## src/rtl/pipeline_hazard_ctrl.sv

```systemverilog
// -----------------------------------------------------------------------------
// pipeline_hazard_ctrl
//
// Purpose
//   Hazard sequencer for the IF/ID pipeline register and the PC of a 5-stage
//   MIPS core. It inserts a single bubble on a load-use hazard, and it flushes
//   IF/ID on a taken branch or jump resolved in ID. While data memory is busy,
//   it freezes the whole pipe. A watchdog latches a sticky error if memory stays
//   busy for too long. Saturating performance counters track stall and flush
//   cycles.
//
// Parameters
//   CNT_W        width of the stall/flush performance counters
//   MEM_TIMEOUT  consecutive busy cycles tolerated before ERROR (>= 1)
//
// Ports
//   clk_i          clock, rising edge
//   rst_i          synchronous active-high reset
//   id_rs_i        rs field of the instruction in ID
//   id_rt_i        rt field of the instruction in ID
//   id_uses_rt_i   ID instruction reads rt as a source
//   ex_memread_i   instruction in EX is a load
//   ex_rt_i        destination rt of the load in EX
//   branch_taken_i taken branch resolved in ID
//   jump_i         jump decoded in ID
//   mem_busy_i     data memory not ready this cycle
//   pc_write_o     PC load enable
//   if_id_write_o  IF/ID load enable
//   if_id_flush_o  IF/ID loads a NOP
//   id_ex_bubble_o ID/EX control fields forced to zero
//   pipe_stall_o   freeze ID/EX, EX/MEM and MEM/WB
//   timeout_o      sticky memory-watchdog error
//   stall_cnt_o    cycles with pc_write_o == 0
//   flush_cnt_o    cycles with if_id_flush_o == 1
// -----------------------------------------------------------------------------
module pipeline_hazard_ctrl #(
   parameter int CNT_W       = 16,
   parameter int MEM_TIMEOUT = 255
) (
   input  logic             clk_i,
   input  logic             rst_i,
   input  logic [4:0]       id_rs_i,
   input  logic [4:0]       id_rt_i,
   input  logic             id_uses_rt_i,
   input  logic             ex_memread_i,
   input  logic [4:0]       ex_rt_i,
   input  logic             branch_taken_i,
   input  logic             jump_i,
   input  logic             mem_busy_i,
   output logic             pc_write_o,
   output logic             if_id_write_o,
   output logic             if_id_flush_o,
   output logic             id_ex_bubble_o,
   output logic             pipe_stall_o,
   output logic             timeout_o,
   output logic [CNT_W-1:0] stall_cnt_o,
   output logic [CNT_W-1:0] flush_cnt_o
);

   localparam int WAIT_W = $clog2(MEM_TIMEOUT + 1);

   typedef enum logic [1:0] {
      ST_RUN      = 2'd0,
      ST_MEM_WAIT = 2'd1,
      ST_ERROR    = 2'd2
   } state_t;

   state_t            state_q, state_d;
   logic [WAIT_W-1:0] wait_cnt_q, wait_cnt_d;
   logic              timeout_q, timeout_d;
   logic [CNT_W-1:0]  stall_cnt_q, stall_cnt_d;
   logic [CNT_W-1:0]  flush_cnt_q, flush_cnt_d;

   logic load_use;

   // Register 0 is hard-wired to zero, so a load targeting it can never
   // create a real dependency.
   assign load_use = ex_memread_i && (ex_rt_i != 5'd0) &&
                     ((ex_rt_i == id_rs_i) ||
                      (id_uses_rt_i && (ex_rt_i == id_rt_i)));

   // Mealy control outputs. MEM_WAIT with memory ready behaves exactly like
   // RUN, so only ERROR and mem_busy_i select the frozen behaviour. A branch
   // seen while busy is ignored here; ID is frozen, so it is seen again later.
   always_comb begin
      pc_write_o     = 1'b1;
      if_id_write_o  = 1'b1;
      if_id_flush_o  = 1'b0;
      id_ex_bubble_o = 1'b0;
      pipe_stall_o   = 1'b0;
      if (rst_i) begin
         pc_write_o     = 1'b0;
         if_id_write_o  = 1'b0;
         if_id_flush_o  = 1'b1;
         id_ex_bubble_o = 1'b1;
      end else if ((state_q == ST_ERROR) || mem_busy_i) begin
         pc_write_o    = 1'b0;
         if_id_write_o = 1'b0;
         pipe_stall_o  = 1'b1;
      end else if (load_use) begin
         // A simultaneous branch is deferred: ID holds, so it is retried.
         pc_write_o     = 1'b0;
         if_id_write_o  = 1'b0;
         id_ex_bubble_o = 1'b1;
      end else if (branch_taken_i || jump_i) begin
         if_id_flush_o = 1'b1;
      end
   end

   // Next-state logic for the memory-wait watchdog FSM.
   always_comb begin
      state_d    = state_q;
      wait_cnt_d = wait_cnt_q;
      timeout_d  = timeout_q;
      case (state_q)
         ST_RUN: begin
            if (mem_busy_i) begin
               state_d    = ST_MEM_WAIT;
               wait_cnt_d = WAIT_W'(1);
            end
         end
         ST_MEM_WAIT: begin
            if (mem_busy_i) begin
               if (wait_cnt_q == WAIT_W'(MEM_TIMEOUT)) begin
                  // Hold the count here so it never overflows its width.
                  state_d   = ST_ERROR;
                  timeout_d = 1'b1;
               end else begin
                  wait_cnt_d = wait_cnt_q + WAIT_W'(1);
               end
            end else begin
               state_d    = ST_RUN;
               wait_cnt_d = '0;
            end
         end
         ST_ERROR: begin
            state_d   = ST_ERROR;
            timeout_d = 1'b1;
         end
         default: begin
            state_d    = ST_RUN;
            wait_cnt_d = '0;
         end
      endcase
   end

   // Saturating performance counters. Reset cycles are never counted,
   // because the reset branch below overrides these next values.
   always_comb begin
      stall_cnt_d = stall_cnt_q;
      flush_cnt_d = flush_cnt_q;
      if (!pc_write_o && (stall_cnt_q != {CNT_W{1'b1}}))
         stall_cnt_d = stall_cnt_q + CNT_W'(1);
      if (if_id_flush_o && (flush_cnt_q != {CNT_W{1'b1}}))
         flush_cnt_d = flush_cnt_q + CNT_W'(1);
   end

   always_ff @(posedge clk_i) begin
      if (rst_i) begin
         state_q     <= ST_RUN;
         wait_cnt_q  <= '0;
         timeout_q   <= 1'b0;
         stall_cnt_q <= '0;
         flush_cnt_q <= '0;
      end else begin
         state_q     <= state_d;
         wait_cnt_q  <= wait_cnt_d;
         timeout_q   <= timeout_d;
         stall_cnt_q <= stall_cnt_d;
         flush_cnt_q <= flush_cnt_d;
      end
   end

   assign timeout_o   = timeout_q;
   assign stall_cnt_o = stall_cnt_q;
   assign flush_cnt_o = flush_cnt_q;

endmodule
```

## config.mk

```make
export PLATFORM = asap7
export DESIGN_NAME = pipeline_hazard_ctrl
export DESIGN_NICKNAME = d
export VERILOG_FILES = /design/src/rtl/pipeline_hazard_ctrl.sv
export SDC_FILE = /design/constraint.sdc
export NUM_CORES = 1
export LEC_CHECK = 0
export BUFFER_PORTS_ARGS = -buffer_cell BUFx2_ASAP7_75t_R
export CAP_MARGIN = 20
export CORE_MARGIN = 1.5
export CORE_UTILIZATION = 30
export CORNER = BC
export CTS_BUF_LIST = BUFx4_ASAP7_75t_R BUFx8_ASAP7_75t_R
export DETAILED_ROUTE_END_ITERATION = 10
export PLACE_DENSITY_LB_ADDON = 0.1
export RECOVER_POWER = 50
export SLEW_MARGIN = 5
export SYNTH_ARGS = -nofsm -noshare
export SYNTH_HDL_FRONTEND = slang
export SYNTH_SLANG_ARGS = --single-unit
export TNS_END_PERCENT = 100
```

## constraint.sdc

```tcl
# times in ps, capacitances in fF
create_clock -name clk_i -period 235 [get_ports clk_i]
set_input_delay 23.5 -clock clk_i [delete_from_list [all_inputs] [get_ports clk_i]]
set_output_delay 23.5 -clock clk_i [all_outputs]
set_load 10 [all_outputs]
```

[Word-level counts from Yosys, hierarchy flattened]
Cells that the tools add are included.
Operators by class
  muxes and demuxes: 23
  bitwise operators: 1
  equality and inequality tests: 12
  $add $sub $neg: 3
  reduce and logical (&&, ||, !) cells: 15
Operators with widths (number)
  adder 16 x 1 -> 16 bit, second input constant: 2
  != test 16 bit, second input constant: 2
  two-way mux 8 bit: 3
  one-hot mux 8 bit (3 select lines): 1
  two-way mux 1 bit: 14
  equality test 5 bit: 2
  adder 8 x 1 -> 8 bit, second input constant: 1
  equality test 8 bit, second input constant: 1
  two-way mux 2 bit: 3
  != test 2 bit, second input constant: 3
  != test 3 bit, second input constant: 2
  one-hot mux 2 bit (3 select lines): 1
  AND reduction 3 bit: 2
  logical AND 1 bit: 5
  nonzero test 5 bit: 1
  logical OR 1 bit: 3
  equality test 2 x 1 -> 1 bit, second input constant: 1
  equality test 2 bit, second input constant: 1
  zero test 2 bit: 1
  one-hot mux 1 bit (2 select lines): 1
  AND reduction 2 bit: 1
  nonzero test 2 bit: 1
  zero test 1 bit: 1
  inverter 1 bit: 1
Storage, ports and cells
  register bits: 43
  logic and storage cells: 59
  input port bits: 22

[Logic depth before layout (Yosys ltp)]
Gate-level depths: netlist (run 1).
  depth in word-level cells: 9
  mapped depth: 8
  depth with buffers taken out: 6

[Least setup slack after synthesis (run 1)]
No wires, ideal clock.
  path type: reg2reg
  start point: register flush_cnt_q[0] (netlist: flush_cnt_o[0])
  end point: register flush_cnt_q[4] (netlist: flush_cnt_o[4])
  slack: 4.7 ps
  required time: 219.8 ps
  stages on the path, launching flop included: 9
  arrival time: 215.0 ps
  path buffers: 2
  period minus slack after synthesis: 230.3 ps
  library setup time: 15.2 ps
  cells stage by stage: DFFHQNx1 -> OR5x1 -> BUFx6f -> OR5x1 -> OA21x2 -> OA21x2 -> BUFx12f -> NAND3x2 -> AND3x2
Between the ends
  word-level cells in the longest chain between the ends: 2
Ends and longest elaborated chain
  start, declared: RTL line 72  | logic [CNT_W-1:0] flush_cnt_q, flush_cnt_d;
  start signal, assigned: RTL line 170  | flush_cnt_q <= flush_cnt_d;
  branches (longest 2 deep; another with adder 16 x 1 -> 16 bit)
Parallel ways; which one is timed is not known.
A chain may end at the register's enable or synchronous reset.

[Worst setup path in the final report (run 1)]
  start point: register flush_cnt_q[10] (netlist: flush_cnt_o[10])
  end point: register flush_cnt_q[6] (netlist: flush_cnt_o[6])
Between the ends
  word-level cells in the longest chain between the ends: 2
Ends and longest elaborated chain
  != test 16 bit: RTL line 154  | if (if_id_flush_o && (flush_cnt_q != {CNT_W{1'b1}}))
  logical AND 1 bit: RTL line 154
No other way between the ends.

==> results of run 1 <==
## through the flow
step / worst slack [ps] / hold WS (ps) / power, W / cell area (sq um) / cells
3_3_place_gp: 9.93 / 36.7 / 0.000412 / 43.4 / 444
3_5_place_dp: 7.86 / 36.7 / 0.000411 / 43.4 / 444
5_1_grt: 5.50 / 8.77 / 0.000571 / 44.0 / 452
2_1_floorplan: 4.75 / 35.3 / 0.000387 / 36.1 / 294
6_report: 9.19 / 9.33 / 0.000553 / 44.0 / 452
4_1_cts: 12.5 / 9.41 / 0.000562 / 44.2 / 452
## registers in the layout, summed over array words and instances (netlist names)
name         flops
state_q          2
flush_cnt_o     16
wait_cnt_q       8
stall_cnt_o     16
timeout_o        1
## power by group through the flow
stage	Sequential, W	Combinational (W)	Clock [W]
after floorplan	0.000298	0.0000890	0
after detailed placement	0.000296	0.000116	0
after global placement	0.000296	0.000116	0
after CTS	0.000285	0.000116	0.000161
final	0.000285	0.000114	0.000154
after global routing	0.000285	0.000119	0.000167
## layout make-up
class / count / share of cell area [%]
sequential: 43 / 28.5
tap: 80 / 5.30
clock inverter: 1 / 0.166
clock buffer: 6 / 1.39
multi-input combinational: 190 / 45.7
timing repair buffer: 82 / 14.0
inverter: 50 / 4.97
## cells in the mapped netlist, types with 2 or more instances
cell type   n  area [sq um]
OR4x1       7         0.714
AND4x1      2         0.204
INVx1      50          2.19
OA211x2    11          1.28
BUFx2       6         0.437
AND2x2     15          1.31
OR5x1       5         0.583
OAI21x1     2         0.233
AO211x2     2         0.467
AO21x1     29          2.54
AOI21x1    10          1.17
OR3x2       2         0.204
AND3x1     19          1.66
NOR3x1      2         0.321
DFFHQNx1   43          12.5
BUFx6f      2         0.292
NOR2x1     15          1.31
OA21x2      6         0.612
OR3x1       8         0.700
NAND2x1    20          1.75
OR2x2       7         0.612
XNOR2x2    18          2.89
## worst reg2reg max path: cells and delay by family (launching register included)
family	cells	stage delay, ps
and+or+nand+nor	3	106
AOI/OAI and AO/OA	3	67
DFF	1	46
## path summary, 6_finish.rpt
| path | slack, ps | cells after the start | startpoint | endpoint |
|---|---|---|---|---|
| min reg2reg | 37 | 1 | timeout_o$_SDFFE_PP0P_ | timeout_o$_SDFFE_PP0P_ |
| min | 9 | 3 | rst_i | flush_cnt_o[15]$_SDFFE_PP0P_ |
| max | 9 | 6 | flush_cnt_o[10]$_SDFFE_PP0P_ | flush_cnt_o[6]$_SDFFE_PP0P_ |
| max reg2reg | 9 | 6 | flush_cnt_o[10]$_SDFFE_PP0P_ | flush_cnt_o[6]$_SDFFE_PP0P_ |
## logic make-up after synthesis
family          Yosys count
simple gates            110
compound gates           62
buf+inv                  61
flops                    43
xor+xnor                 18
## metal layers
layer	vias up	track usage, %	wire, um
M4	33	2.31	59
M3	115	8.44	321
M1	1126	-	-
M5	0	1.52	25
M6	0	0	0
M2	1369	11.0	346
M7	-	0	0
==> reports/results.txt, run 1 <==
VDD IR max: 3840 uV
final hold violations: 0
Synth cell types: 35
Synth Net Count: 316
antenna-violating nets left: 0
Syn Inst Count: 294
share of flip-flops with an asynchronous set or reset: 0%
global-route wire length before repair: 1190 um
RD Place Congestion: 0.523
RSZ-0062 raised after global routing: no
most frequent cells in the layout: 70 x BUFx2, 50 x INVx1, 43 x DFFHQNx1
clock sinks: 43
Worst Setup Start Kind: flip-flop
vias per inst: 5.85
Die W: 14.0 um
critical path's largest stage delay: 46 ps
Slew headroom: 82.4%
DRT iter0 DRCs: 51
CTS-repair resized insts: 0
register bit total from synthesis: 43
Reg power frac: 51.5%
Final period util: 96.1%
commonest register cell after synthesis: DFFHQNx1
Cell Rows: 40
Vias: 2643
Syn-to-layout area delta: 22.2%
critical-path maximum fanout: 13
IO buf count: 59
Die Height: 14.0 um
final slew viol count: 0
CTS tree: built
area occupied by multi-input gates: 20.1 sq um
Net Sw Frac: 28.7%
pwr dens: 12600 nW/um^2
Clock power frac: 27.8%
Worst Path Required: 270 ps
kind of critical path: flip-flop to flip-flop
Net Switching: 0.000159 W
critical-path cell list: OR4x1 > OR5x1 > OA21x2 > OA21x2 > NAND3x2 > OA211x2
Hold Path Class: input port to flip-flop
filler instances: 648
minimum clock period: 226 ps
Setup Viol. Count Final: 0
dpl hpwl: 606 um
Worst path slowest cell: DFFHQNx1
core region area: 118 sq um
clock insertion delay at the later pin of the skew report: 43 ps
register area share after synthesis: 34.8%
final core utilization: 37.4%
largest net degree at the start of global routing: 31
simple logic cell fraction of the synthesized area: 29.4%
synthesized area: 36.1 sq um
largest family of logic cells by synthesized area: simple AND/OR/NAND/NOR gates
worst path buffer plus inverter count: 0
setup tns final: 0 ps
post-synthesis compound-gate area fraction: 18.5%
Num CTS Buffers: 5
Worst Tran Pin Value: 56.2 ps
crit path DAT: 261 ps
most common cell after layout, fill and taps aside: BUFx2
Int Pwr: 0.000394 W
DR WL/cell: 1.66 um
register area: 12.5 sq um
Overflow after GRT: 0
vias in the first global route: 2504
Setup Buffers After CTS: 0
Synth Warn #: 1
clk_skew: 3.24 ps
final WL: 752 um
antenna fix cells: 0
delay-heaviest family, CP: simple AND/OR/NAND/NOR gates
nets@finish: 394
H-tree Lvls: 2
outcome: completed
DRC viols: 0
number of max-cap violations: 0
Synth Area per Inst: 0.123 sq um
Adder-Cell Fraction of Synth Area: 0%
Max Fclk: 4430 MHz
# hold bufs at CTS: 1
# IOs: 60
Reg clk slew, reported paths: 19 ps
Pre-Repair DR Iteration Count: 3
Combinational Power Share: 20.7%
CP Capture Type: flip-flop
XOR/XNOR Fraction of Synth Area: 8.01%
critical path's most frequent cell: OA21x2
LEAKAGE: 29.5 nW
Clock Path Buffers: 2
total track usage: 4.74%
fraction of layout instances using a drive strength above 1: 42.5%
Initial Utilization: 30.6%
DIE AREA: 195 sq um
Root Driver: BUFx4
No activity file was read; power rests on OpenSTA's default activity.
==> run 2, diff against run 1 <==
- clock period: 235 -> 223 ps (I/O delays scaled with it)
==> reports/results.txt, run 2 (synthesized netlist as in run 1, its figures left out) <==
Detail Route M4 WL: 54 um
WL M3: 354 um
core region area: 118 sq um
number of max-cap violations: 0
largest net degree at the start of global routing: 31
Reg power frac: 48.9%
DR WL/cell: 1.68 um
Setup Viol. Count Final: 0
critical-path cell list: OR4x1 > OR5x1 > OA33x2 > AND2x6 > BUFx6f > NAND2x2 > AND3x1
DRC viols: 0
crit path DAT: 254 ps
clk_skew: 2.40 ps
Root Driver: BUFx4
Max Fclk: 4580 MHz
final core utilization: 39.6%
DIE AREA: 195 sq um
Vias: 2756
Int Pwr: 0.000437 W
Num CTS Buffers: 5
final hold violations: 0
total power: 0.000616 W
Net Sw Frac: 29.1%
# IOs: 60
Pre-Repair DR Iteration Count: 4
Initial Utilization: 30.6%
Worst path slowest cell: DFFHQNx1
most common cell after layout, fill and taps aside: BUFx2
fraction of layout instances using a drive strength above 1: 47.6%
vias in the first global route: 2634
DRT iter0 DRCs: 73
Syn-to-layout area delta: 29.2%
Worst Setup Start Kind: flip-flop
final slew viol count: 0
CP Capture Type: flip-flop
Combinational Power Share: 21.9%
clock sinks: 43
VDD IR max: 4470 uV
kind of critical path: flip-flop to flip-flop
Net Switching: 0.000179 W
M2 wire length: 346 um
Clock Path Buffers: 2
minimum clock period: 219 ps
pwr dens: 13200 nW/um^2
H-tree Lvls: 2
vias per inst: 5.88
most frequent cells in the layout: 67 x BUFx2, 50 x INVx1, 43 x DFFHQNx1
antenna fix cells: 0
clock insertion delay at the later pin of the skew report: 44 ps
Overflow after GRT: 0
RD Place Congestion: 0.529
IO buf count: 59
Clock power frac: 29.2%
antenna-violating nets left: 0
Final period util: 98.0%
total track usage: 5.09%
Die Height: 14.0 um
dpl hpwl: 634 um
Hold Path Class: input port to flip-flop
critical-path maximum fanout: 12
Reg clk slew, reported paths: 19 ps
Worst Tran Pin Value: 56.7 ps
Die W: 14.0 um
global-route wire length before repair: 1270 um
Slew headroom: 82.3%
nets@finish: 410
final WL: 787 um
Worst Path Required: 259 ps
CTS tree: built
critical path's largest stage delay: 43 ps
outcome: completed
LEAKAGE: 33.0 nW
Cell Rows: 40
[run 2: metrics by stage]
stage | setup slack, ps | hold slack (ps) | area, sq um | setup TNS [ps] | std cells
2_1_floorplan | -7.25 | 35.3 | 36.7 | -52.5 | 294
3_3_place_gp | -1.94 | 36.7 | 45.1 | -5.01 | 456
3_5_place_dp | -3.45 | 36.3 | 45.1 | -14.6 | 456
4_1_cts | 1.35 | 11.3 | 46.1 | 0 | 466
5_1_grt | -1.10 | 12.2 | 46.6 | -1.10 | 469
6_report | 4.46 | 13.3 | 46.6 | 0 | 469
[run 2: power groups by stage]
stage | sequential, W | combinational (W) | clock, W
6_report | 0.000301 | 0.000135 | 0.000180
5_1_grt | 0.000301 | 0.000140 | 0.000196
4_1_cts | 0.000301 | 0.000130 | 0.000186
3_5_place_dp | 0.000313 | 0.000128 | 0
3_3_place_gp | 0.000313 | 0.000128 | 0
2_1_floorplan | 0.000314 | 0.0000980 | 0
[run 2: per-layer routing]
metal,vias up,GRT usage (%),share of wire [%]
M1,1159,-,-
M2,1442,11.7,44
M3,115,9.03,45
M4,40,2.55,6.9
M5,0,1.79,3.9
M6,0,0,0
M7,-,0,0
[run 2: final cells by class]
type	count	area, sq um
fillers	596	71.2
well taps	80	2.33
flip-flops and latches	43	12.5
repair buffers	98	8.00
clock buffers	6	0.685
inverters	50	2.19
clock inverters	2	0.131
multi-input cells	190	20.7
[run 2: worst max-delay path: cells and delay by family, from the launching register on]
family                 cells  cell delay [ps]
buffers and inverters      1               18
AOI/OAI and AO/OA          1               28
and+or+nand+nor            5              116
DFF                        1               43
[run 2: repair_timing]
item | 4_1_cts | 5_1_grt
setup endpoints to repair | 1 | 8
hold endpoints to repair | 1 | 0
gates resized for setup | 0 | 6
pin swaps | 0 | 1
hold buffers | 1 | 0
setup buffers | 1 | 3
[run 2: path summary, 6_finish.rpt]
path         slack [ps]                    startpoint  cells past startpoint                          end
min                  13                         rst_i                      4  flush_cnt_o[9]$_SDFFE_PP0P_
max reg2reg           4  stall_cnt_o[10]$_SDFFE_PP0P_                      7  stall_cnt_o[1]$_SDFFE_PP0P_
min reg2reg          36        timeout_o$_SDFFE_PP0P_                      1       timeout_o$_SDFFE_PP0P_
max                   4  stall_cnt_o[10]$_SDFFE_PP0P_                      7  stall_cnt_o[1]$_SDFFE_PP0P_
==> run 3, diff against run 2 <==
- ABC_CLOCK_PERIOD_IN_PS: not set -> 223
- MAX_ROUTING_LAYER: not set -> M5
==> reports/results.txt, run 3 (synthesized netlist as in run 1, its figures left out) <==
outcome: completed
Clock Path Buffers: 2
clock sinks: 43
Worst Setup Start Kind: flip-flop
critical-path cell list: OR4x2 > OR5x1 > OA33x2 > AND2x6 > BUFx3 > NAND2x2 > AND3x1
Worst Tran Pin Value: 56.9 ps
Worst R2R Setup Slack: 2 ps
most frequent cells in the layout: 68 x BUFx2, 50 x INVx1, 43 x DFFHQNx1
RR Endpoint: stall_cnt_o[1]$_SDFFE_PP0P_
Vias: 2780
LEAKAGE: 32.3 nW
Reg clk slew, reported paths: 18 ps
Combinational Power Share: 21.3%
crit path DAT: 258 ps
VDD IR max: 4290 uV
total track usage: 6.48%
nets@finish: 407
Die Height: 14.0 um
DR WL/cell: 1.68 um
worst flop-to-flop path startpoint: stall_cnt_o[1]$_SDFFE_PP0P_
dpl hpwl: 635 um
Pre-Repair DR Iteration Count: 3
Int Pwr: 0.000430 W
Slew headroom: 82.2%
Setup Viol. Count Final: 0
Num CTS Buffers: 5
vias per inst: 5.97
kind of critical path: flip-flop to flip-flop
Clock power frac: 28.7%
final WL: 784 um
Net Switching: 0.000172 W
DRC viols: 0
Net Sw Frac: 28.6%
global-route wire length before repair: 1260 um
IO buf count: 59
critical path's largest stage delay: 45 ps
clock insertion delay at the later pin of the skew report: 43 ps
H-tree Lvls: 2
Syn-to-layout area delta: 27.6%
Placed Area: 45.1 sq um
fraction of layout instances using a drive strength above 1: 47.2%
Initial Utilization: 30.6%
minimum clock period: 221 ps
Reg power frac: 50.0%
pwr dens: 13100 nW/um^2
Worst Path Required: 260 ps
total power: 0.000603 W
final slew viol count: 0
CTS tree: built
Max Fclk: 4520 MHz
clk_skew: 2.35 ps
core region area: 118 sq um
DIE AREA: 195 sq um
largest net degree at the start of global routing: 31
Cell Rows: 40
RSZ-0062 raised after global routing: yes
hold worst-path end: flush_cnt_o[9]$_SDFFE_PP0P_
Root Driver: BUFx4
# IOs: 60
hold path cells: 3
reg2reg path depth: 7
vias in the first global route: 2657
final hold violations: 0
Die W: 14.0 um
CP Capture Type: flip-flop
hold_sp: rst_i
number of max-cap violations: 0
most common cell after layout, fill and taps aside: BUFx2
Hold Path Class: input port to flip-flop
filler instances: 631
critical-path maximum fanout: 12
antenna-violating nets left: 0
RD Place Congestion: 0.573
Worst path slowest cell: DFFHQNx1
Final period util: 99.2%
Overflow after GRT: 0
final instance area: 46.0 sq um
DRT iter0 DRCs: 84
antenna fix cells: 0
[run 3: cell count changes in the layout (fill, tap and decap cells not counted)]
cell     delta
BUFx3       -2
BUFx4       +2
BUFx6f      -2
BUFx12f     -1
BUFx2       +1
BUFx4f      +1
BUFx8       -1
INVx3       -1
[run 3: per-layer routing]
| layer | vias to the layer above | global-route usage (%) | wire length (um) |
|---|---|---|---|
| M2 | 1471 | 11.6 | 359 |
| M3 | 119 | 9.07 | 345 |
| M4 | 37 | 1.76 | 42 |
| M6 | 0 | - | 0 |
| M5 | 0 | 1.93 | 36 |
| M7 | - | - | 0 |
| M1 | 1153 | - | - |
[run 3: cell type report]
class,instances,area (sq um),share of cell area [%]
inverter,50,2.19,4.75
sequential,43,12.5,27.2
clock buffer,7,0.714,1.55
multi-input combinational,190,20.7,45.0
tap,80,2.33,5.07
timing repair buffer,95,7.46,16.2
clock inverter,1,0.0583,0.127
[run 3: worst max-delay path by stage]
stage / startpoint / endpoint / cells past startpoint
floorplan: flush_cnt_o[0]$_SDFFE_PP0P_ / flush_cnt_o[4]$_SDFFE_PP0P_ / 8
global placement: stall_cnt_o[1]$_SDFFE_PP0P_ / stall_cnt_o[4]$_SDFFE_PP0P_ / 7
detailed placement: stall_cnt_o[1]$_SDFFE_PP0P_ / stall_cnt_o[4]$_SDFFE_PP0P_ / 7
CTS: stall_cnt_o[1]$_SDFFE_PP0P_ / stall_cnt_o[12]$_SDFFE_PP0P_ / 7
global route: stall_cnt_o[1]$_SDFFE_PP0P_ / stall_cnt_o[13]$_SDFFE_PP0P_ / 7
finish: stall_cnt_o[1]$_SDFFE_PP0P_ / stall_cnt_o[1]$_SDFFE_PP0P_ / 7
[run 3: critical path: cells and delay by family (launching register included)]
kind,cells,cell delay [ps]
AND/OR/NAND/NOR,5,116
flip-flops,1,45
buffers and inverters,1,21
AO/OA/AOI/OAI,1,28
[run 3: timing repair]
action | in CTS | in global routing
endpoints found under the hold margin | 0 | 0
hold buffers | 0 | 0
resized for setup | 0 | 2
setup buffers | 0 | 2
endpoints found under the setup margin | 0 | 9
[run 3: power groups by stage]
stage                     combinational, W  clock, W  sequential [W]
after floorplan                  0.0000980         0        0.000314
after global placement            0.000128         0        0.000313
after detailed placement          0.000128         0        0.000313
after CTS                         0.000128  0.000180        0.000301
after global routing              0.000134  0.000188        0.000301
final                             0.000128  0.000173        0.000301
[run 3: metrics by stage]
stage                     instances  setup WS, ps  hold WS (ps)  TNS [ps]  utilization (%)
after global routing            466        -0.169          1.79    -0.169             39.1
after global placement          456         -2.03          36.8     -5.49             38.3
after detailed placement        456         -3.53          36.3     -14.3             38.3
after floorplan                 294         -7.25          35.3     -52.5                -
after CTS                       464         0.229          1.41         0             39.0
final                           466          1.79          2.78         0             39.1
